Note: the PDK is modified. The flow below ran on ASAP7 with modified .lib files, in which the cells' delays, pin capacitances and power were randomly rescaled. The results are therefore not those of the original ASAP7. The other PDK files (.lef, .gds, wire RC) are unchanged.

File: config.mk
export PLATFORM = asap7
export DESIGN_NAME = control_unit
export DESIGN_NICKNAME = d
export VERILOG_FILES = /design/src/rtl/cpu_ctrl_pkg.sv /design/src/rtl/ctrl_decode.sv /design/src/rtl/control_unit.sv
export SDC_FILE = /design/constraint.sdc
export NUM_CORES = 1
export LEC_CHECK = 0
export BC_NLDM_LIB_FILES = /design/modified/asap7sc7p5t_AO_RVT_FF_nldm_211120.lib /design/modified/asap7sc7p5t_INVBUF_RVT_FF_nldm_220122.lib /design/modified/asap7sc7p5t_OA_RVT_FF_nldm_211120.lib /design/modified/asap7sc7p5t_SIMPLE_RVT_FF_nldm_211120.lib /design/modified/asap7sc7p5t_SEQ_RVT_FF_nldm_220123.lib
export BUFFER_PORTS_ARGS = -buffer_cell BUFx3_ASAP7_75t_R
export CORE_MARGIN = 1.2
export CORE_UTILIZATION = 40
export CORNER = BC
export CTS_BUF_LIST = BUFx8_ASAP7_75t_R
export DETAILED_ROUTE_END_ITERATION = 10
export PLACE_DENSITY = 0.63
export SYNTH_ARGS = -nofsm -noshare
export SYNTH_HDL_FRONTEND = slang
export SYNTH_HIERARCHICAL = 1
export SYNTH_MINIMUM_KEEP_SIZE = 0
export SYNTH_SLANG_ARGS = --single-unit
export TNS_END_PERCENT = 20
File: constraint.sdc
# times in ps, capacitances in fF
create_clock -name Clock -period 230 [get_ports Clock]
set_input_delay 46 -clock Clock [delete_from_list [all_inputs] [get_ports Clock]]
set_output_delay 46 -clock Clock [all_outputs]
set_load 2 [all_outputs]
File: src/rtl/cpu_ctrl_pkg.sv
// cpu_ctrl_pkg -- shared types and constants for the control unit.
//   state_t  : FSM state encoding (RST, T0..T7, PAUSE, HALT)
//   OP_*     : 5-bit opcode constants; opcode sits in the top OP_W bits of IR
//   strobe_t : one bit per datapath control strobe
//   is_legal / last_step / step_next : opcode and sequencing helpers
package cpu_ctrl_pkg;

  localparam int OP_W = 5;  // opcode = IR[IR_W-1 -: OP_W]

  typedef enum logic [3:0] {
    S_RST, S_T0, S_T1, S_T2, S_T3, S_T4, S_T5, S_T6, S_T7, S_PAUSE, S_HALT
  } state_t;

  localparam logic [OP_W-1:0] OP_LD   = 5'b00000;
  localparam logic [OP_W-1:0] OP_LDI  = 5'b00001;
  localparam logic [OP_W-1:0] OP_ST   = 5'b00010;
  localparam logic [OP_W-1:0] OP_ADD  = 5'b00011;
  localparam logic [OP_W-1:0] OP_SUB  = 5'b00100;
  localparam logic [OP_W-1:0] OP_AND  = 5'b00101;
  localparam logic [OP_W-1:0] OP_OR   = 5'b00110;
  localparam logic [OP_W-1:0] OP_ADDI = 5'b01100;
  localparam logic [OP_W-1:0] OP_BR   = 5'b10010;
  localparam logic [OP_W-1:0] OP_JR   = 5'b10011;
  localparam logic [OP_W-1:0] OP_JAL  = 5'b10100;
  localparam logic [OP_W-1:0] OP_NOP  = 5'b11010;
  localparam logic [OP_W-1:0] OP_HALT = 5'b11011;

  typedef struct packed {
    logic pc_out, pc_in, inc_pc;
    logic mar_in, mdr_in, mdr_out, read, write;
    logic ir_in, y_in, zlow_in, zlow_out, c_out, con_in;
    logic gra, grb, grc, r_in, r_out, ba_out, link_sel;
  } strobe_t;

  function automatic logic is_legal(input logic [OP_W-1:0] op);
    case (op)
      OP_LD, OP_LDI, OP_ST, OP_ADD, OP_SUB, OP_AND, OP_OR, OP_ADDI,
      OP_BR, OP_JR, OP_JAL, OP_NOP, OP_HALT: is_legal = 1'b1;
      default:                               is_legal = 1'b0;
    endcase
  endfunction

  // Final execute step for opcodes that go past T2.
  function automatic state_t last_step(input logic [OP_W-1:0] op);
    case (op)
      OP_ADD, OP_SUB, OP_AND, OP_OR, OP_ADDI, OP_LDI: last_step = S_T5;
      OP_LD, OP_ST:                                   last_step = S_T7;
      OP_BR:                                          last_step = S_T6;
      OP_JAL:                                         last_step = S_T4;
      default:                                        last_step = S_T3;  // jr
    endcase
  endfunction

  function automatic state_t step_next(input state_t s);
    case (s)
      S_T3:    step_next = S_T4;
      S_T4:    step_next = S_T5;
      S_T5:    step_next = S_T6;
      S_T6:    step_next = S_T7;
      default: step_next = S_T0;
    endcase
  endfunction

endpackage

File: src/rtl/ctrl_decode.sv
// ctrl_decode -- combinational Moore decode of (state, opcode) to strobes.
//   state   : current FSM state
//   op      : opcode latched at T2 (used from T3 on)
//   con     : branch condition, gates the br T6 step only
//   strobes : datapath control strobes
//   run     : high in T0..T7
module ctrl_decode
  import cpu_ctrl_pkg::*;
(
  input  state_t            state,
  input  logic [OP_W-1:0]   op,
  input  logic              con,
  output strobe_t           strobes,
  output logic              run
);

  logic alu_op;
  assign alu_op = (op == OP_ADD) || (op == OP_SUB) || (op == OP_AND) || (op == OP_OR);

  always_comb begin
    strobes = '0;
    run     = 1'b0;
    case (state)
      S_T0: begin
        run = 1'b1;
        strobes.pc_out = 1'b1; strobes.mar_in = 1'b1;
        strobes.inc_pc = 1'b1; strobes.zlow_in = 1'b1;
      end
      S_T1: begin
        run = 1'b1;
        strobes.zlow_out = 1'b1; strobes.pc_in = 1'b1;
        strobes.read = 1'b1;     strobes.mdr_in = 1'b1;
      end
      S_T2: begin
        run = 1'b1;
        strobes.mdr_out = 1'b1; strobes.ir_in = 1'b1;
      end
      S_T3: begin
        run = 1'b1;
        if (alu_op || op == OP_ADDI) begin
          strobes.grb = 1'b1; strobes.r_out = 1'b1; strobes.y_in = 1'b1;
        end else if (op == OP_LDI || op == OP_LD || op == OP_ST) begin
          strobes.grb = 1'b1; strobes.ba_out = 1'b1; strobes.y_in = 1'b1;
        end else if (op == OP_BR) begin
          strobes.gra = 1'b1; strobes.r_out = 1'b1; strobes.con_in = 1'b1;
        end else if (op == OP_JAL) begin
          strobes.pc_out = 1'b1; strobes.link_sel = 1'b1; strobes.r_in = 1'b1;
        end else if (op == OP_JR) begin
          strobes.gra = 1'b1; strobes.r_out = 1'b1; strobes.pc_in = 1'b1;
        end
      end
      S_T4: begin
        run = 1'b1;
        if (alu_op) begin
          strobes.grc = 1'b1; strobes.r_out = 1'b1; strobes.zlow_in = 1'b1;
        end else if (op == OP_ADDI || op == OP_LDI || op == OP_LD || op == OP_ST) begin
          strobes.c_out = 1'b1; strobes.zlow_in = 1'b1;
        end else if (op == OP_BR) begin
          strobes.pc_out = 1'b1; strobes.y_in = 1'b1;
        end else if (op == OP_JAL) begin
          strobes.gra = 1'b1; strobes.r_out = 1'b1; strobes.pc_in = 1'b1;
        end
      end
      S_T5: begin
        run = 1'b1;
        if (alu_op || op == OP_ADDI || op == OP_LDI) begin
          strobes.zlow_out = 1'b1; strobes.gra = 1'b1; strobes.r_in = 1'b1;
        end else if (op == OP_LD || op == OP_ST) begin
          strobes.zlow_out = 1'b1; strobes.mar_in = 1'b1;
        end else if (op == OP_BR) begin
          strobes.c_out = 1'b1; strobes.zlow_in = 1'b1;
        end
      end
      S_T6: begin
        run = 1'b1;
        if (op == OP_LD) begin
          strobes.read = 1'b1; strobes.mdr_in = 1'b1;
        end else if (op == OP_ST) begin
          strobes.gra = 1'b1; strobes.r_out = 1'b1; strobes.mdr_in = 1'b1;
        end else if (op == OP_BR && con) begin
          strobes.zlow_out = 1'b1; strobes.pc_in = 1'b1;
        end
      end
      S_T7: begin
        run = 1'b1;
        if (op == OP_LD) begin
          strobes.mdr_out = 1'b1; strobes.gra = 1'b1; strobes.r_in = 1'b1;
        end else if (op == OP_ST) begin
          strobes.write = 1'b1;
        end
      end
      default: ;  // RST, PAUSE, HALT: all strobes low
    endcase
  end

endmodule

File: src/rtl/control_unit.sv
// control_unit -- fetch/execute sequencer for the 3-bus datapath.
//   Clock, Clear (async active-low) ; IR (instruction), CON (branch flag),
//   Stop (pause request, honoured at instruction boundaries only)
//   Outputs: datapath strobes, Run (fetching/executing), Illegal (sticky).
// Build option: ILLEGAL_OP_TRAP_EN -- undefined opcodes trap to HALT and
// set Illegal; otherwise they run as nop and Illegal stays 0.
module control_unit
  import cpu_ctrl_pkg::*;
#(
  parameter int IR_W = 32
) (
  input  logic            Clock,
  input  logic            Clear,
  input  logic [IR_W-1:0] IR,
  input  logic            CON,
  input  logic            Stop,
  output logic PCout, PCin, IncPC,
  output logic MARin, MDRin, MDRout, Read, Write,
  output logic IRin, Yin, ZLowIn, ZLowout, Cout, CONin,
  output logic Gra, Grb, Grc, Rin, Rout, BAout, LinkSel,
  output logic Run,
  output logic Illegal
);

  state_t          state;
  logic [OP_W-1:0] op_q;     // opcode captured as IR loads at end of T2
  logic [OP_W-1:0] opcode;
  state_t          done_next;
  strobe_t         s;

  assign opcode    = IR[IR_W-1 -: OP_W];
  assign done_next = Stop ? S_PAUSE : S_T0;

  // Operand fields are consumed by the datapath, not here.
  logic unused_ir;
  assign unused_ir = ^IR[IR_W-OP_W-1:0];

  always_ff @(posedge Clock or negedge Clear) begin
    if (!Clear) begin
      state <= S_RST;
      op_q  <= '0;
    end else begin
      case (state)
        S_RST: state <= S_T0;
        S_T0:  state <= S_T1;
        S_T1:  state <= S_T2;
        S_T2: begin
          op_q <= opcode;
          if (opcode == OP_HALT)    state <= S_HALT;
          else if (!is_legal(opcode))
`ifdef ILLEGAL_OP_TRAP_EN
                                    state <= S_HALT;
`else
                                    state <= done_next;
`endif
          else if (opcode == OP_NOP) state <= done_next;
          else                       state <= S_T3;
        end
        S_T3, S_T4, S_T5, S_T6, S_T7:
          state <= (state == last_step(op_q)) ? done_next : step_next(state);
        S_PAUSE: if (!Stop) state <= S_T0;
        S_HALT:  state <= S_HALT;
        default: state <= S_RST;
      endcase
    end
  end

`ifdef ILLEGAL_OP_TRAP_EN
  logic illegal_q;
  always_ff @(posedge Clock or negedge Clear) begin
    if (!Clear)                                 illegal_q <= 1'b0;
    else if (state == S_T2 && !is_legal(opcode)) illegal_q <= 1'b1;
  end
  assign Illegal = illegal_q;
`else
  assign Illegal = 1'b0;
`endif

  ctrl_decode u_decode (
    .state   (state),
    .op      (op_q),
    .con     (CON),
    .strobes (s),
    .run     (Run)
  );

  assign PCout   = s.pc_out;   assign PCin    = s.pc_in;    assign IncPC  = s.inc_pc;
  assign MARin   = s.mar_in;   assign MDRin   = s.mdr_in;   assign MDRout = s.mdr_out;
  assign Read    = s.read;     assign Write   = s.write;    assign IRin   = s.ir_in;
  assign Yin     = s.y_in;     assign ZLowIn  = s.zlow_in;  assign ZLowout = s.zlow_out;
  assign Cout    = s.c_out;    assign CONin   = s.con_in;   assign Gra    = s.gra;
  assign Grb     = s.grb;      assign Grc     = s.grc;      assign Rin    = s.r_in;
  assign Rout    = s.r_out;    assign BAout   = s.ba_out;   assign LinkSel = s.link_sel;

endmodule

File: asap7_excerpts/config.mk
# From asap7/config.mk (excerpt)
# A value set with ?= is a default, which the design's own settings replace.
export DONT_USE_CELLS          = *x1p*_ASAP7* *xp*_ASAP7*
export DONT_USE_CELLS          += SDF* ICG*
export PLACE_DENSITY ?= 0.60
export MIN_ROUTING_LAYER       ?= M2
export MIN_CLK_ROUTING_LAYER   ?= M4
export MAX_ROUTING_LAYER       ?= M7
File: asap7_excerpts/tech.lef
# From asap7/lef/asap7_tech_1x_201209.lef (excerpt)
LAYER M1
  TYPE ROUTING ;
  DIRECTION VERTICAL ;
  PITCH 0.036 ;
  WIDTH 0.018 ;
END M1
LAYER M2
  TYPE ROUTING ;
  DIRECTION HORIZONTAL ;
  WIDTH 0.018 ;
  PITCH 0.045 0.036 ;
END M2
LAYER M3
  TYPE ROUTING ;
  DIRECTION VERTICAL ;
  PITCH 0.036 ;
  WIDTH 0.018 ;
END M3
LAYER M4
  TYPE ROUTING ;
  DIRECTION HORIZONTAL ;
  PITCH 0.048 ;
  WIDTH 0.024 ;
END M4
LAYER M5
  TYPE ROUTING ;
  DIRECTION VERTICAL ;
  PITCH 0.048 ;
  WIDTH 0.024 ;
END M5
LAYER M6
  TYPE ROUTING ;
  DIRECTION HORIZONTAL ;
  PITCH 0.064 ;
  WIDTH 0.032 ;
END M6
LAYER M7
  TYPE ROUTING ;
  DIRECTION VERTICAL ;
  PITCH 0.064 ;
  WIDTH 0.032 ;
  TYPE ROUTING ;
  DIRECTION VERTICAL ;
END M7
# From asap7/lef/asap7sc7p5t_28_R_1x_220121a.lef (excerpt)
SITE asap7sc7p5t
  CLASS CORE ;
  SIZE 0.054 BY 0.270 ;
END asap7sc7p5t
File: asap7_excerpts/setRC.tcl
# From asap7/setRC.tcl (excerpt)
# kohm/um and fF/um, for estimates until the routed wires are extracted.
set_layer_rc -layer M2 -resistance 4.62311E-02 -capacitance 1.84542E-01
set_layer_rc -layer M3 -resistance 3.63251E-02 -capacitance 1.53955E-01
set_layer_rc -layer M4 -resistance 2.03083E-02 -capacitance 1.89434E-01
set_layer_rc -layer M5 -resistance 1.93005E-02 -capacitance 1.71593E-01
set_layer_rc -layer M6 -resistance 1.18619E-02 -capacitance 1.76146E-01
set_layer_rc -layer M7 -resistance 1.25311E-02 -capacitance 1.47030E-01
set_wire_rc -signal -resistance 3.23151E-02 -capacitance 1.73323E-01
set_wire_rc -clock -resistance 5.13971E-02 -capacitance 1.44549E-01
File: asap7_excerpts/modified/cells.lib
/* modified .lib: these are not the original PDK's values */
/* An excerpt, not the whole library; the values are the modified ones that the flow read. Cells:
   for some kinds of gate, the type with the most total area after synthesis of the first run. Some
   cells of the worst setup path after layout of the first run are included. Some of that path's
   arcs have their delay table, with only the index points near the path's slews and loads. Of an
   arc's conditions, only those that set its delay on the path are kept. Further tables are
   examples, with their first few index points only. All files have the units and conditions of the
   first. Everything else is left out. */
/* /design/modified/asap7sc7p5t_AO_RVT_FF_nldm_211120.lib (modified) */
library (asap7sc7p5t_AO_RVT_FF_nldm_211120) {
  delay_model : table_lookup;
  capacitive_load_unit (1,ff);
  leakage_power_unit : "1pW";
  time_unit : "1ps";
  voltage_unit : "1V";
  input_threshold_pct_fall : 50;
  input_threshold_pct_rise : 50;
  nom_voltage : 0.77;
  output_threshold_pct_fall : 50;
  output_threshold_pct_rise : 50;
  slew_lower_threshold_pct_fall : 10;
  slew_lower_threshold_pct_rise : 10;
  slew_upper_threshold_pct_fall : 90;
  slew_upper_threshold_pct_rise : 90;
  lu_table_template (delay_template_7x7_x1) {
    variable_1 : input_net_transition;
    variable_2 : total_output_net_capacitance;
  }
  cell (AO21x1_ASAP7_75t_R) {
    area : 0.08748;
    leakage_power () {
      value : 111.541;
    }
    pin (Y) {
      direction : output;
      function : "(A1 * A2) + (B)";
      max_capacitance : 46.08;
    }
    pin (A1) {
      direction : input;
      capacitance : 0.75641;
    }
    pin (A2) {
      direction : input;
      capacitance : 0.773691;
    }
    pin (B) {
      direction : input;
      capacitance : 0.774045;
    }
  }
  cell (AO221x1_ASAP7_75t_R) {
    area : 0.1458;
    pin (Y) {
      direction : output;
      function : "(A1 * A2) + (B1 * B2) + (C)";
      max_capacitance : 46.08;
      timing () {
        related_pin : "A2";
        timing_sense : positive_unate;
        timing_type : combinational;
        when : "(A1 * !B1 * !B2 * !C)";
        cell_rise (delay_template_7x7_x1) {
          index_1 ("5, 10, 20");
          index_2 ("0.72, 1.44");
          values ( \
            "16.1836, 18.2888", \
            "16.9689, 19.0705", \
            "18.5587, 20.6533" \
          );
        }
      }
    }
    pin (A1) {
      direction : input;
      capacitance : 0.639766;
    }
    pin (A2) {
      direction : input;
      capacitance : 0.598059;
    }
    pin (B1) {
      direction : input;
      capacitance : 0.695931;
    }
    pin (B2) {
      direction : input;
      capacitance : 0.655855;
    }
    pin (C) {
      direction : input;
      capacitance : 0.651983;
    }
  }
}
/* /design/modified/asap7sc7p5t_INVBUF_RVT_FF_nldm_220122.lib (modified) */
library (asap7sc7p5t_INVBUF_RVT_FF_nldm_211120) {
  lu_table_template (delay_template_7x7_x1) {
    variable_1 : input_net_transition;
    variable_2 : total_output_net_capacitance;
  }
  cell (BUFx3_ASAP7_75t_R) {
    area : 0.08748;
    pin (Y) {
      direction : output;
      function : "A";
      max_capacitance : 92.16;
      timing () {
        related_pin : "A";
        timing_sense : positive_unate;
        timing_type : combinational;
        cell_rise (delay_template_7x7_x1) {
          index_1 ("5, 10");
          index_2 ("1.44, 2.88");
          values ( \
            "14.0349, 16.0575", \
            "15.8846, 17.8809" \
          );
        }
      }
    }
    pin (A) {
      direction : input;
      capacitance : 0.707383;
    }
  }
  cell (BUFx6f_ASAP7_75t_R) {
    area : 0.1458;
    leakage_power () {
      value : 320.944;
    }
    pin (Y) {
      direction : output;
      function : "A";
      max_capacitance : 184.32;
    }
    pin (A) {
      direction : input;
      capacitance : 1.35982;
    }
  }
  cell (INVx1_ASAP7_75t_R) {
    area : 0.04374;
    leakage_power () {
      value : 48.272;
    }
    pin (Y) {
      direction : output;
      function : "!A";
      max_capacitance : 46.08;
    }
    pin (A) {
      direction : input;
      capacitance : 0.635856;
    }
  }
  cell (INVx2_ASAP7_75t_R) {
    area : 0.05832;
    pin (Y) {
      direction : output;
      function : "!A";
      max_capacitance : 92.16;
      timing () {
        related_pin : "A";
        timing_sense : negative_unate;
        timing_type : combinational;
        cell_fall (delay_template_7x7_x1) {
          index_1 ("20, 40");
          index_2 ("1.44, 2.88, 5.76, 11.52");
          values ( \
            "6.39533, 8.95954, 12.8774, 19.1194", \
            "8.02595, 11.4913, 16.7225, 24.5559" \
          );
        }
      }
    }
    pin (A) {
      direction : input;
      capacitance : 1.22802;
    }
  }
  cell (INVx4_ASAP7_75t_R) {
    area : 0.08748;
    pin (Y) {
      direction : output;
      function : "!A";
      max_capacitance : 184.32;
      timing () {
        related_pin : "A";
        timing_sense : negative_unate;
        timing_type : combinational;
        cell_rise (delay_template_7x7_x1) {
          index_1 ("10, 20, 40");
          index_2 ("2.88, 5.76, 11.52");
          values ( \
            "5.79947, 7.88245, 11.4501", \
            "7.61411, 10.3369, 14.5376", \
            "10.0903, 13.6873, 19.3427" \
          );
        }
      }
    }
    pin (A) {
      direction : input;
      capacitance : 2.41177;
    }
  }
}
/* /design/modified/asap7sc7p5t_OA_RVT_FF_nldm_211120.lib (modified) */
library (asap7sc7p5t_OA_RVT_FF_nldm_211120) {
  lu_table_template (delay_template_7x7_x1) {
    variable_1 : input_net_transition;
    variable_2 : total_output_net_capacitance;
  }
  cell (OA31x2_ASAP7_75t_R) {
    area : 0.2187;
    leakage_power () {
      value : 142.569;
    }
    pin (Y) {
      direction : output;
      function : "(A1 * B1) + (A2 * B1) + (A3 * B1)";
      max_capacitance : 92.16;
      timing () {
        related_pin : "A1";
        timing_sense : positive_unate;
        timing_type : combinational;
        cell_rise (delay_template_7x7_x1) {
          index_1 ("5, 10, 20");
          index_2 ("1.44, 2.88");
          values ( \
            "15.1568, 17.1662", \
            "16.1104, 18.1269", \
            "18.2411, 20.2478" \
          );
        }
      }
    }
    pin (A1) {
      direction : input;
      capacitance : 1.16246;
    }
    pin (A2) {
      direction : input;
      capacitance : 1.16759;
    }
    pin (A3) {
      direction : input;
      capacitance : 1.37884;
    }
    pin (B1) {
      direction : input;
      capacitance : 0.661835;
    }
  }
}
/* /design/modified/asap7sc7p5t_SIMPLE_RVT_FF_nldm_211120.lib (modified) */
library (asap7sc7p5t_SIMPLE_RVT_FF_nldm_250407) {
  lu_table_template (delay_template_7x7) {
    variable_1 : input_net_transition;
    variable_2 : total_output_net_capacitance;
  }
  power_lut_template (power_template_7x7) {
    variable_1 : input_transition_time;
    variable_2 : total_output_net_capacitance;
  }
  cell (AND3x1_ASAP7_75t_R) {
    area : 0.08748;
    cell_leakage_power : 69.6409;
    leakage_power () {
      value : 69.6409;
    }
    pin (Y) {
      direction : output;
      function : "(A * B * C)";
      max_capacitance : 46.08;
      internal_power () {
        related_pin : "C";
        rise_power (power_template_7x7) {
          index_1 ("5, 10");
          index_2 ("0.72, 1.44");
          values ( \
            "0.246245, 0.252932", \
            "0.238984, 0.245599" \
          );
        }
      }
    }
    pin (A) {
      direction : input;
      capacitance : 0.653322;
    }
    pin (B) {
      direction : input;
      capacitance : 0.612447;
    }
    pin (C) {
      direction : input;
      capacitance : 0.645417;
    }
  }
  cell (AND4x2_ASAP7_75t_R) {
    area : 0.11664;
    pin (Y) {
      direction : output;
      function : "(A * B * C * D)";
      max_capacitance : 92.16;
      timing () {
        related_pin : "C";
        timing_sense : positive_unate;
        timing_type : combinational;
        cell_rise (delay_template_7x7) {
          index_1 ("10, 20, 40");
          index_2 ("2.88, 5.76");
          values ( \
            "27.3318, 32.1771", \
            "28.6479, 33.4898", \
            "31.048, 35.9393" \
          );
        }
      }
    }
    pin (A) {
      direction : input;
      capacitance : 0.656848;
    }
    pin (B) {
      direction : input;
      capacitance : 0.613642;
    }
    pin (C) {
      direction : input;
      capacitance : 0.611367;
    }
    pin (D) {
      direction : input;
      capacitance : 0.629098;
    }
  }
  cell (MAJx2_ASAP7_75t_R) {
    area : 0.13122;
    cell_leakage_power : 132.383;
    leakage_power () {
      value : 132.383;
    }
    pin (Y) {
      direction : output;
      function : "(A * B) + (A * C) + (B * C)";
      max_capacitance : 92.16;
      timing () {
        related_pin : "A";
        timing_sense : positive_unate;
        timing_type : combinational;
        cell_rise (delay_template_7x7) {
          index_1 ("5, 10");
          index_2 ("1.44, 2.88, 5.76");
          values ( \
            "15.0712, 17.4029, 21.3918", \
            "16.3811, 18.7092, 22.6884" \
          );
        }
      }
    }
    pin (A) {
      direction : input;
      capacitance : 0.693093;
    }
    pin (B) {
      direction : input;
      capacitance : 1.31323;
    }
    pin (C) {
      direction : input;
      capacitance : 1.13091;
    }
  }
  cell (NAND3x1_ASAP7_75t_R) {
    area : 0.16038;
    cell_leakage_power : 115.713;
    leakage_power () {
      value : 115.713;
    }
    pin (Y) {
      direction : output;
      function : "(!A) + (!B) + (!C)";
      max_capacitance : 46.08;
      timing () {
        related_pin : "A";
        timing_sense : negative_unate;
        timing_type : combinational;
        cell_rise (delay_template_7x7) {
          index_1 ("5, 10");
          index_2 ("0.72, 1.44, 2.88");
          values ( \
            "7.62868, 9.93681, 14.302", \
            "9.34002, 11.5927, 15.9614" \
          );
        }
      }
    }
    pin (A) {
      direction : input;
      capacitance : 1.40647;
    }
    pin (B) {
      direction : input;
      capacitance : 1.36814;
    }
    pin (C) {
      direction : input;
      capacitance : 1.32008;
    }
  }
  cell (NOR2x1_ASAP7_75t_R) {
    area : 0.08748;
    cell_leakage_power : 57.3411;
    leakage_power () {
      value : 57.3411;
    }
    pin (Y) {
      direction : output;
      function : "(!A * !B)";
      max_capacitance : 46.08;
      timing () {
        related_pin : "A";
        timing_sense : negative_unate;
        timing_type : combinational;
        cell_rise (delay_template_7x7) {
          index_1 ("5, 10, 20");
          index_2 ("0.72, 1.44");
          values ( \
            "4.94239, 6.31843", \
            "5.83015, 7.25011", \
            "6.97387, 8.66686" \
          );
        }
      }
      internal_power () {
        related_pin : "B";
        rise_power (power_template_7x7) {
          index_1 ("5, 10, 20");
          index_2 ("0.72, 1.44, 2.88");
          values ( \
            "0.501188, 0.512771, 0.522086", \
            "0.488311, 0.497916, 0.510574", \
            "0.486035, 0.490909, 0.498981" \
          );
        }
      }
    }
    pin (A) {
      direction : input;
      capacitance : 1.43806;
    }
    pin (B) {
      direction : input;
      capacitance : 1.45753;
    }
  }
  cell (OR3x1_ASAP7_75t_R) {
    area : 0.08748;
    cell_leakage_power : 64.0699;
    leakage_power () {
      value : 64.0699;
    }
    pin (Y) {
      direction : output;
      function : "(A) + (B) + (C)";
      max_capacitance : 46.08;
      timing () {
        related_pin : "A";
        timing_sense : positive_unate;
        timing_type : combinational;
        cell_rise (delay_template_7x7) {
          index_1 ("5, 10");
          index_2 ("0.72, 1.44, 2.88");
          values ( \
            "7.08973, 8.56693, 11.3357", \
            "8.08846, 9.56753, 12.3416" \
          );
        }
      }
    }
    pin (A) {
      direction : input;
      capacitance : 0.719065;
    }
    pin (B) {
      direction : input;
      capacitance : 0.674506;
    }
    pin (C) {
      direction : input;
      capacitance : 0.710895;
    }
  }
  cell (TIEHIx1_ASAP7_75t_R) {
    area : 0.04374;
    cell_leakage_power : 1.19349;
    leakage_power () {
      value : 1.19349;
    }
    pin (H) {
      direction : output;
      function : "1";
    }
  }
  cell (XNOR2x1_ASAP7_75t_R) {
    area : 0.17496;
    cell_leakage_power : 185.807;
    leakage_power () {
      value : 185.807;
    }
    pin (Y) {
      direction : output;
      function : "(A * B) + (!A * !B)";
      max_capacitance : 46.08;
      timing () {
        related_pin : "A";
        timing_sense : non_unate;
        timing_type : combinational;
        cell_rise (delay_template_7x7) {
          index_1 ("5, 10, 20");
          index_2 ("0.72, 1.44");
          values ( \
            "8.15474, 10.3337", \
            "9.87971, 12.0176", \
            "12.6034, 15.2537" \
          );
        }
      }
    }
    pin (A) {
      direction : input;
      capacitance : 1.88297;
    }
    pin (B) {
      direction : input;
      capacitance : 1.90315;
    }
  }
}
/* /design/modified/asap7sc7p5t_SEQ_RVT_FF_nldm_220123.lib (modified) */
library (asap7sc7p5t_SEQ_RVT_FF_nldm_220123) {
  lu_table_template (delay_template_7x7) {
    variable_1 : input_net_transition;
    variable_2 : total_output_net_capacitance;
  }
  power_lut_template (passive_power_template_7x1) {
    variable_1 : input_transition_time;
  }
  cell (DFFASRHQNx1_ASAP7_75t_R) {
    area : 0.37908;
    leakage_power () {
      value : 253.592;
    }
    pin (QN) {
      direction : output;
      function : "IQN";
      max_capacitance : 46.08;
      timing () {
        related_pin : "CLK";
        timing_sense : non_unate;
        timing_type : rising_edge;
        cell_rise (delay_template_7x7) {
          index_1 ("5, 10");
          index_2 ("1.44, 2.88");
          values ( \
            "44.9281, 51.399", \
            "46.6211, 53.0951" \
          );
        }
      }
    }
    pin (CLK) {
      direction : input;
      capacitance : 0.483026;
      internal_power () {
        when : "(!D * !RESETN * !SETN * !QN)";
        rise_power (passive_power_template_7x1) {
          index_1 ("5, 10");
          values ( \
            "0.177285, 0.17472" \
          );
        }
      }
    }
    pin (D) {
      direction : input;
      capacitance : 0.598492;
    }
    pin (RESETN) {
      direction : input;
      capacitance : 0.770793;
    }
    pin (SETN) {
      direction : input;
      capacitance : 1.11788;
    }
    ff (IQN,IQNN) {
      clear : "!SETN";
      clocked_on : "CLK";
      next_state : "!D";
      preset : "!RESETN";
    }
  }
}
(results with the modified .lib)
## The excerpt's cells in the synthesized netlist of the first run

Instances and area:

| cell type | number | area (µm²) |
|---|---|---|
| DFFASRHQNx1 | 9 | 3.412 |
| AND3x1 | 15 | 1.312 |
| NOR2x1 | 12 | 1.050 |
| BUFx6f | 7 | 1.021 |
| AND4x2 | 7 | 0.816 |
| AO21x1 | 9 | 0.787 |
| INVx1 | 18 | 0.787 |
| OA31x2 | 3 | 0.656 |
| OR3x1 | 6 | 0.525 |
| BUFx3 | 5 | 0.437 |
| XNOR2x1 | 2 | 0.350 |
| AO221x1 | 2 | 0.292 |
| INVx2 | 3 | 0.175 |
| NAND3x1 | 1 | 0.160 |
| MAJx2 | 1 | 0.131 |
| TIEHIx1 | 1 | 0.044 |
| types not in the excerpt (29) | 75 | 8.835 |
| all cells | 176 | 20.791 |

## Slew, load and delay along the final worst setup path of the first run

With extracted wires. A load is pins plus wire; the timer also models wire resistance, so a delay can differ from the table's value at that load.

| start of the path | value |
|---|---|
| kind | reg-to-output |
| launch clock arrival | 38.9 ps |

Arc by arc:

| cell type | pins | edges | input wire delay (ps) | input slew (ps) | load (fF) | cell delay (ps) | arrival at the output (ps) |
|---|---|---|---|---|---|---|---|
| DFFASRHQNx1 | CLK -> QN | rise -> rise | 0.0 | 9.9 | 2.02 | 49.2 | 88.1 |
| INVx2 | A -> Y | rise -> fall | 0.1 | 24.8 | 3.27 | 10.0 | 98.2 |
| INVx4 | A -> Y | fall -> rise | 0.3 | 12.9 | 5.55 | 8.2 | 106.7 |
| AND4x2 | C -> Y | rise -> rise | 0.6 | 11.1 | 4.43 | 29.6 | 136.8 |
| AND4x2 | D -> Y | rise -> rise | 1.1 | 20.7 | 2.51 | 27.6 | 165.6 |
| AO221x1 | A2 -> Y | rise -> rise | 0.2 | 14.1 | 0.76 | 17.7 | 183.5 |
| BUFx3 | A -> Y | rise -> rise | 0.1 | 8.0 | 2.23 | 16.2 | 199.7 |

| at the end point | value |
|---|---|
| arrival | 199.9 ps |
| data required time | 184.0 ps |
| path slack | -15.9 ps |

(results with the modified .lib)
==> qor.yml, run 1 <==
clocking:
  clock_path_buffers: 2
  htreeDepth: 1
  cts_buffers: 3
  clk_latency_ps: 39
  cts_tree: "done"
  clk_pin_slew_worst_paths_ps: 10
  cts_hold_buf: 0
  cts_sinks: 9
  cts-root-buf: "BUFx8"
logic_synthesis:
  yosys.area.top_type: "DFFASRHQNx1"
  ys_seq_area_frac: 0.164
  synth_ff_type: "DFFASRHQNx1"
  synthArstFlopShare: 1.00
  synth_warnings: 33
  yosys-top-cells-count: "INVx1, AND3x1, NOR2x1"
  synth_area_per_cell_um2: 0.118
  syn_area_um2: 20.8
  synth_most_common_cell: "INVx1"
  ys_seq_elements: 9
  netlist_instances: 176
  netlist_top_cells_area: "DFFASRHQNx1, AND3x1, NOR2x1"
  synth_top_area_frac: 0.164
  yosysUniqueCellTypes: 45
placed_design:
  gp_congestion: 0.556
  dp_hpwl_um: 369
  io_buffers: 30
  dp.cells: 266
worst_setup_path:
  reg2reg_from: "op_q[1]"
  crit_path_cell_trace: "INVx2 > INVx4 > AND4x2 > AND4x2 > AO221x1 > BUFx3"
  path_max_fanout: 7
  cp_slowest_cell: "DFFASRHQNx1"
  worst-setup-path-type: "reg -> out"
  r2r-end: "state[2]"
  r2r_cells: 6
  worstPathArrival_ps: 200
  end_kind: "output port"
  r2r_setup_slack_ps: 33
  cpMostUsedCell: "AND4x2"
  required_ps: 184
  cp-start-kind: "register"
  max_stage_delay_ps: 49
pwr:
  leakagePower_uw: 0.0202
  powerDensity_mw_per_mm2: 35300
  vdd_drop_max_mv: 6.27
  power_uw: 951
final_layout:
  layout-drive-gt1-share: 0.555
  multiInputGateArea_um2: 14.3
  ff_latch_area_um2: 3.41
  layout.cells.non_filler: 279
  fin_nets: 264
  syn_to_final_growth_pct: 29.6
  num-fill-cells: 277
  diodes: 0
grt:
  grt_util_all_layers: 0.0633
  grt_pass1_vias: 1698
  grt_max_degree: 11
  grt_pass1_wl_um: 766
  grt.overflow.total: 0
floorplan:
  die_y_um: 9.61
  core_area_um2: 50.0
  dieArea_um2: 92.3
  ios: 59
  dieWidth_um: 9.61
  rows: 26
  initial_core_util: 0.415
drt:
  dr.pass1.iters: 3
  ant_nets: 0
  drt_wl_total_um: 468
  first_iter_violations: 43
  routedWlPerCell_um: 1.68
  vias: 1862
  via_per_inst: 6.67
  drc_errors: 0
sta:
  fmaxAchievable_mhz: 4070
  finalClockSkew_ps: 1.28
  period_minus_slack_ps: 246
  setup_violations: 17
  worstMarginPinSlew_ps: 38.1
  rsz0062_at_grt: "true"
  fin_tns_setup_ps: -139
  post-route-period-util: 1.07
  worst_slack_ps: -15.9
  slew_violations: 0
  hold_violations: 0
  slew_headroom: 0.881
run:
  drv_cap: 0
worst_hold_path:
  min_path_type: "in -> async"
run_status:
  violations: "negative setup slack"
  status: "complete, but fails checks"
through the flow:
stage	utilization	hold WS, ps	instance area, um2	setup slack, ps
after floorplan	-	27.2	21.1	6.39
after global placement	0.498	51.0	24.9	6.66
after detailed placement	0.498	50.8	24.9	5.46
after CTS	0.531	3.25	26.6	-16.7
after global routing	0.538	3.72	26.9	-21.0
final	0.538	3.76	26.9	-15.9
layer usage:
layer	up-vias	routed length (um)	track usage
M1	724	-	-
M2	998	174	0.141
M3	116	245	0.136
M4	24	29	0.0118
M5	0	18	0.0142
M6	0	0	0
M7	-	0	0
state kept, by name, summed over array words and instances (netlist names):
register,cells
op_q,5
state,4
layout make-up:
type | count | area share
repair buffers | 58 | 0.203
clock inverters | 1 | 0.00162
clock buffers | 3 | 0.0195
tie cells | 10 | 0.0162
well taps | 52 | 0.0563
repair inverters | 1 | 0.00162
flip-flops and latches | 9 | 0.127
multi-input cells | 124 | 0.531
inverters | 21 | 0.0438
cells by family after synthesis:
kind of cell | count (synthesis) | share of synthesized area
and+or+nand+nor | 76 | 0.359
adders and majority gates | 1 | 0.00631
AOI/OAI and AO/OA | 43 | 0.285
other | 2 | 0.00421
DFF | 9 | 0.164
xor gates and xnor gates | 4 | 0.0323
buffers and inverters | 41 | 0.149
worst max path at each step:
stage	from	end
6_report	state[3]	PCin
5_1_grt	state[0]	PCin
4_1_cts	op_q[1]	Rout
3_5_place_dp	op_q[1]	Rout
3_3_place_gp	op_q[1]	Rout
2_1_floorplan	state[0]	Rout
timing repair:
action,CTS,global route
setup buffers,6,2
endpoints found under the hold margin,0,0
pin swaps,7,9
gates cloned,1,0
resized for setup,23,7
setup endpoints to repair,20,20
where the power goes:
group | internal, uW | total [uW] | switching [uW]
sequential | 51.3 | 74.7 | 23.4
combinational | 328 | 798 | 470
clock | 56.8 | 78.7 | 21.8
total | 436 | 951 | 515
layout by cell type (no fill, tap or decap), types with 2 or more instances in the layout:
cell type,instances
AND4x2,9
TIEHIx1,9
NOR3x1,2
AOI21x1,2
BUFx3,51
OA211x2,2
DFFASRHQNx1,9
AO21x1,9
AO32x1,4
AO211x2,2
OA31x2,3
OAI21x1,2
AND5x1,2
XNOR2x1,2
OAI22x1,2
OR3x2,5
AND2x2,9
BUFx8,3
OR3x1,5
INVx3,3
INVx1,10
OR5x1,2
BUFx6f,7
OA21x2,6
AND3x1,15
AO31x2,2
INVx2,9
AOI211x1,3
AND4x1,6
NOR2x1,11
OR2x2,4
AO221x1,2
critical path: cells and delay by family, from the launching register on:
kind | cells | cell delay [ps]
buf+inv | 3 | 34
simple gates | 2 | 57
flops | 1 | 49
compound gates | 1 | 18
No activity file was read; power rests on OpenSTA's default activity.
==> inputs of run 2 (changes only) <==
--- a/config.mk
+++ b/config.mk
@@ -12,6 +12,7 @@
 export CORNER = BC
 export CTS_BUF_LIST = BUFx8_ASAP7_75t_R
 export DETAILED_ROUTE_END_ITERATION = 10
+export HOLD_SLACK_MARGIN = 8.0
 export PLACE_DENSITY = 0.63
 export SYNTH_ARGS = -nofsm -noshare
 export SYNTH_HDL_FRONTEND = slang
(results with the modified .lib)
==> run 2 against run 1 <==
  * The flow still finishes with violations (negative setup slack)
  * First-iteration DRC count fell by 12%
  * Clock skew fell by 0.053 ps
  * Via count rose by 1.4%
  * Utilization rose by 0.15 points
  * Setup slack got worse by 0.34 ps
  * Maximum frequency fell by 0.14%
  * Clock power barely moved
  * Sequential power barely moved
  * Final area rose by 0.27%
  * Critical path type unchanged
  * Critical endpoint unchanged
  * Largest power group unchanged
==> qor.yml, run 2 (same netlist as run 1, synthesis figures left out) <==
worst_setup_path:
  crit_buf_inv: 3  # unchanged
  cp-start-kind: "register"
  cpLargestDelayFamily: "simple AND/OR/NAND/NOR gates"
  r2r_cells: 6  # unchanged
  path_max_fanout: 7  # unchanged
  crit_path_cell_trace: "INVx2 > INVx4 > AND4x2 > AND4x2 > AO221x1 > BUFx3"
  cpMostUsedCell: "AND4x2"
  r2r-end: "state[2]"
  r2r_setup_slack_ps: 33  # about the same
  cp_slowest_cell: "DFFASRHQNx1"
  end_kind: "output port"
  reg2reg_from: "op_q[1]"
  worstPathArrival_ps: 200  # about the same
  max_stage_delay_ps: 49  # about the same
  worst-setup-path-type: "reg -> out"
  required_ps: 184  # about the same
pwr:
  p_int_uw: 436  # about the same
  power_frac_seq: 0.078  # about the same
  leakagePower_uw: 0.0203  # +0.26%
  powerDensity_mw_per_mm2: 35200  # -0.19%
  vdd_drop_max_mv: 6.28  # +0.19%
  pwr-share-clk: 0.083  # about the same
  p_comb_frac: 0.839  # about the same
  power_uw: 952  # about the same
  switching_share: 0.542  # about the same
  p_switching_uw: 516  # about the same
clocking:
  cts-root-buf: "BUFx8"
  cts_sinks: 9  # unchanged
  clock_path_buffers: 2  # unchanged
  cts_buffers: 3  # unchanged
  clk_pin_slew_worst_paths_ps: 10  # about the same
  htreeDepth: 1  # unchanged
  cts_tree: "done"
  clk_latency_ps: 39  # about the same
run_status:
  violations: "negative setup slack"
  status: "complete, but fails checks"
placed_design:
  io_buffers: 30  # unchanged
  dp_hpwl_um: 369  # unchanged
  pre_cts_slack_ps: 5.46  # unchanged
  gp_congestion: 0.556  # unchanged
grt:
  grt.overflow.total: 0  # unchanged
  grt_pass1_wl_um: 768  # +0.26%
  grt_pass1_vias: 1702  # +0.24%
  grt_max_degree: 11  # unchanged
  grt_util_all_layers: 0.0635  # +0.000159
sta:
  finalClockSkew_ps: 1.22  # -0.0527 ps
  slew_violations: 0  # unchanged
  fmaxAchievable_mhz: 4060  # -0.14%
  fin_tns_setup_ps: -141  # -1.77 ps
  period_minus_slack_ps: 246  # +0.338 ps
  post-route-period-util: 1.07  # +0.00147
  worstMarginPinSlew_ps: 37.9  # -0.259 ps
  rsz0062_at_grt: "true"
  timing.hold.ws_ps: 18.0  # +14.2 ps
  slew_headroom: 0.882  # about the same
  worst_slack_ps: -16.3  # -0.338 ps
  setup_violations: 17  # unchanged
  hold_violations: 0  # unchanged
final_layout:
  final_cell_mix: "BUFx3, AND3x1, NOR2x1"
  num-fill-cells: 278  # +0.36%
  fin_util: 0.540  # +0.00146
  fin_nets: 265  # +0.38%
  diodes: 0  # unchanged
  layout_commonest_cell: "BUFx3"
  layout-drive-gt1-share: 0.557  # +0.00195
  largest_reg_flops: 5  # unchanged
  top_register: "op_q"
  syn_to_final_growth_pct: 29.9
  reg_top3: "op_q (5), state (4)"
drt:
  routedWlPerCell_um: 1.67  # -0.36%
  via_per_inst: 6.74  # +1.0%
  dr.pass1.iters: 4  # +1
  vias: 1888  # +1.4%
  ant_nets: 0  # unchanged
  drt_wl_total_um: 468  # unchanged
  first_iter_violations: 38  # -12%
  drc_errors: 0  # unchanged
floorplan:
  initial_core_util: 0.415  # unchanged
  dieWidth_um: 9.61  # unchanged
  ios: 59  # unchanged
  dieArea_um2: 92.3  # unchanged
  rows: 26  # unchanged
  die_y_um: 9.61  # unchanged
  core_area_um2: 50.0  # unchanged
run:
  drv_cap: 0  # unchanged
worst_hold_path:
  min_path_type: "in -> async"
## run 2: changes by cell type in the layout (fill, tap and decap cells not counted), sizes merged
cell / before / now
BUF: 61 / 62
## run 2: worst register-to-register path, stage delays in order, from the launching register on
cell         delay [ps]
DFFASRHQNx1          56
BUFx3                32
XNOR2x1              20
OR5x1                27
AO22x2               18
OR3x2                20
AO32x1               21
## run 2: power groups by stage
stage,sequential [uW],clock [uW],combinational [uW]
finish,74.7,78.8,799
global route,76.5,81.1,833
CTS,74.3,79.1,780
detailed placement,67.6,0,734
global placement,67.5,0,727
floorplan,67.3,0,617
## run 2: through the flow
| stage | std cells | cell area [um2] |
|---|---|---|
| after floorplan | 184 | 21.1 |
| after global placement | 266 | 24.9 |
| after detailed placement | 266 | 24.9 |
| after CTS | 278 | 26.6 |
| after global routing | 280 | 27.0 |
| final | 280 | 27.0 |
## run 2: area by class of cell
type / count / area, um2 / area share
multi-input combinational: 124 / 14.3 / 0.529
tap: 52 / 1.52 / 0.0561
clock inverter: 1 / 0.0437 / 0.00162
inverter: 21 / 1.18 / 0.0437
clock buffer: 3 / 0.525 / 0.0194
sequential: 9 / 3.41 / 0.126
timing repair buffer: 59 / 5.55 / 0.206
tie: 10 / 0.437 / 0.0162
timing repair inverter: 1 / 0.0437 / 0.00162
## run 2: metal layers
metal  track usage  routed length [um]
M6               0                   0
M7               0                   0
M5          0.0142                  18
M4          0.0118                  32
M3           0.137                 245
M2           0.141                 171
## run 2: timing repair
action / CTS / global route
endpoints found under the hold margin: 9 / 0
setup buffers: 6 / 2
pin swaps: 7 / 9
gates cloned: 1 / 0
endpoints found under the setup margin: 20 / 20
hold buffers: 1 / 0
resized for setup: 23 / 7
## run 2: worst max-delay path by stage
| stage | from | end | slack, ps | cells past startpoint |
|---|---|---|---|---|
| after floorplan | state[0] | Rout | 6 | 6 |
| after global placement | op_q[1] | Rout | 7 | 6 |
| after detailed placement | op_q[1] | Rout | 5 | 6 |
| after CTS | op_q[1] | Rout | -17 | 6 |
| after global routing | state[0] | PCin | -21 | 6 |
| final | state[3] | PCin | -16 | 6 |
==> inputs of run 3 (changes only) <==
--- a/config.mk
+++ b/config.mk
@@ -5,6 +5,7 @@
 export SDC_FILE = /design/constraint.sdc
 export NUM_CORES = 1
 export LEC_CHECK = 0
+export ABC_AREA = 1
 export BC_NLDM_LIB_FILES = /design/modified/asap7sc7p5t_AO_RVT_FF_nldm_211120.lib /design/modified/asap7sc7p5t_INVBUF_RVT_FF_nldm_220122.lib /design/modified/asap7sc7p5t_OA_RVT_FF_nldm_211120.lib /design/modified/asap7sc7p5t_SIMPLE_RVT_FF_nldm_211120.lib /design/modified/asap7sc7p5t_SEQ_RVT_FF_nldm_220123.lib
 export BUFFER_PORTS_ARGS = -buffer_cell BUFx3_ASAP7_75t_R
 export CORE_MARGIN = 1.2
@@ -13,7 +14,7 @@
 export CTS_BUF_LIST = BUFx8_ASAP7_75t_R
 export DETAILED_ROUTE_END_ITERATION = 10
 export HOLD_SLACK_MARGIN = 8.0
-export PLACE_DENSITY = 0.63
+export PLACE_DENSITY = 0.62
 export SYNTH_ARGS = -nofsm -noshare
 export SYNTH_HDL_FRONTEND = slang
 export SYNTH_HIERARCHICAL = 1
(results with the modified .lib)
==> run 3 against run 2 <==
  * The run still ends with negative setup slack unresolved
  * Critical path depth up 3
  * Final cell count up 8.6%
  * Non-clock buffer count down 8
  * Power up 14%
  * Sequential share of layout area down 0.68 points
  * Maximum frequency down 0.56%
  * Clock skew down 0.38 ps
  * Highest routed layer unchanged
==> qor.yml, run 3 <==
drt:
  first_iter_violations: 10  # -74%
  dr.pass1.iters: 2  # -2
  vias: 1681  # -11%
  drt_wl_total_um: 414  # -12%
  routedWlPerCell_um: 1.36  # -19%
  via_per_inst: 5.53  # -18%
  ant_nets: 0  # unchanged
  drc_errors: 0  # unchanged
final_layout:
  fin_nets: 287  # +8.3%
  fin_util: 0.529  # -0.0106
  layout-drive-gt1-share: 0.460  # -0.0970
  top_register: "op_q"
  layout_commonest_cell: "BUFx3"
  syn_to_final_growth_pct: 28.2
  reg_top3: "op_q (5), state (4)"
  diodes: 0  # unchanged
  layout.cells.non_filler: 304  # +8.6%
  largest_reg_flops: 5  # unchanged
  final_cell_mix: "BUFx3, NOR2x1, OAI21x1"
logic_synthesis:
  synth_area_per_cell_um2: 0.114  # -3.8%
  synth_top_area_frac: 0.153  # -0.0109
  synth_ff_type: "DFFASRHQNx1"
  ys_seq_area_frac: 0.153  # -0.0109
  syn_area_um2: 22.3  # +7.1%
  synth_warnings: 33  # unchanged
  synth_most_common_cell: "NOR2x1"
  yosysUniqueCellTypes: 36  # -20%
  yosys.area.top_type: "DFFASRHQNx1"
  netlist_instances: 196  # +11%
  yosys-top-cells-count: "NOR2x1, OAI21x1, INVx1"
  synthArstFlopShare: 1.00  # unchanged
  ys_seq_elements: 9  # unchanged
  netlist_top_cells_area: "DFFASRHQNx1, NOR2x1, OAI21x1"
sta:
  post-route-period-util: 1.08  # +0.00604
  slew_violations: 0  # unchanged
  rsz0062_at_grt: "true"
  worst_slack_ps: -17.7  # -1.39 ps
  slew_headroom: 0.889  # +0.00754
  hold_violations: 0  # unchanged
  fin_tns_setup_ps: -151  # -10.0 ps
  finalClockSkew_ps: 0.839  # -0.385 ps
  timing.hold.ws_ps: 17.7  # -0.238 ps
  period_minus_slack_ps: 248  # +1.39 ps
  fmaxAchievable_mhz: 4040  # -0.56%
  setup_violations: 14  # -3
  worstMarginPinSlew_ps: 35.4  # -2.41 ps
worst_setup_path:
  worstPathArrival_ps: 202  # about the same
  worst-setup-path-type: "reg -> out"
  required_ps: 184  # about the same
  cp-start-kind: "register"
  end_kind: "output port"
  path_max_fanout: 3  # -4
floorplan:
  rows: 27  # +3.8%
  core_area_um2: 53.9  # +7.8%
  initial_core_util: 0.413  # -0.00267
  dieArea_um2: 97.2  # +5.3%
  dieWidth_um: 9.86  # +2.6%
  die_y_um: 9.86  # +2.6%
  ios: 59  # unchanged
placed_design:
  dp_hpwl_um: 362  # -1.9%
  io_buffers: 30  # unchanged
  gp_congestion: 0.538  # -3.2%
  dp.cells: 290  # +9.0%
worst_hold_path:
  min_path_type: "in -> async"
clocking:
  clk_latency_ps: 39  # about the same
  clock_path_buffers: 2  # unchanged
  cts_buffers: 3  # unchanged
  clk_pin_slew_worst_paths_ps: 9  # about the same
  cts-root-buf: "BUFx8"
  cts_sinks: 9  # unchanged
  cts_tree: "done"
  htreeDepth: 1  # unchanged
pwr:
  leakagePower_uw: 0.0215  # +6.3%
  vdd_drop_max_mv: 5.73  # -8.7%
  powerDensity_mw_per_mm2: 37900  # +7.5%
run:
  drv_cap: 0  # unchanged
grt:
  grt_pass1_wl_um: 725  # -5.6%
  grt.overflow.total: 0  # unchanged
  grt_max_degree: 11  # unchanged
  grt_pass1_vias: 1617  # -5.0%
  grt_util_all_layers: 0.0560  # -0.00742
run_status:
  violations: "negative setup slack"
  status: "complete, but fails checks"
[run 3: changes by cell type after synthesis, sizes merged, moves of 7 or more]
cell / delta
NOR2: +37
AND2: -7
INV: +13
NAND2: +21
OR3: -9
OAI21: +15
BUF: -11
AND4: -14
[run 3: metal layers]
layer | share of wire | track usage | wire length (um) | vias to the layer above
M3 | 0.49 | 0.112 | 204 | 55
M5 | 0.027 | 0.0215 | 11 | 0
M7 | 0 | 0 | 0 | -
M4 | 0.058 | 0.0132 | 24 | 10
M1 | - | - | - | 712
M2 | 0.42 | 0.124 | 174 | 904
M6 | 0 | 0 | 0 | 0
[run 3: path summary, 6_finish.rpt]
path | from | end | slack (ps) | cells after the start
min in group Clock | Stop | state[3] | 21 | 3
min reg2reg | state[3] | state[2] | 69 | 4
max | op_q[3] | Yin | -18 | 9
max reg2reg | op_q[2] | state[3] | 27 | 13
min | Clear | op_q[1] | 18 | 2
max in group asynchronous | Clear | state[2] | 201 | 2
[run 3: repair_timing]
| action | 4_1_cts | 5_1_grt |
|---|---|---|
| resized for setup | 9 | 7 |
| hold buffers | 1 | 0 |
| endpoints found under the hold margin | 9 | 0 |
| setup buffers | 9 | 0 |
| setup endpoints to repair | 18 | 19 |
| pin swaps | 4 | 8 |
[run 3: worst max-delay path: stages, from the launching register on]
cell and delay, ps:
DFFASRHQNx1 49, INVx2 15, BUFx6f 19, NOR2x2 10, NOR2x2 11, NOR2x2 9, OR2x6 15, NOR2x2 8
OAI22x1 7, BUFx3 17
[run 3: logic make-up (layout without fill, tap and decap cells)]
kind of cell	Yosys count	in the layout	share of synthesized area
simple gates	100	100	0.482
buf+inv	43	89	0.148
compound gates	42	42	0.213
flops	9	9	0.153
other cells	2	10	0.00393
[run 3: through the flow]
step	area, um2	setup slack (ps)	power (uW)
3_5_place_dp	26.5	3.25	927
2_1_floorplan	22.6	14.5	822
4_1_cts	28.3	-19.7	1080
5_1_grt	28.5	-24.4	1130
6_report	28.5	-17.7	1080
3_3_place_gp	26.5	4.50	922
[run 3: power by group]
| part | switching [uW] | total, uW | leakage (uW) | internal [uW] |
|---|---|---|---|---|
| clock network | 22.6 | 79.5 | 0.000586 | 56.9 |
| registers | 23.5 | 74.9 | 0.00136 | 51.3 |
| logic | 628 | 927 | 0.0196 | 299 |
[run 3: cell type report]
class / count / area (um2)
inverter: 34 / 2.08
clock inverter: 1 / 0.0437
fill: 326 / 25.4
tap: 54 / 1.57
tie: 10 / 0.437
sequential: 9 / 3.41
multi-input combinational: 142 / 15.8
clock buffer: 3 / 0.525
timing repair buffer: 51 / 4.62
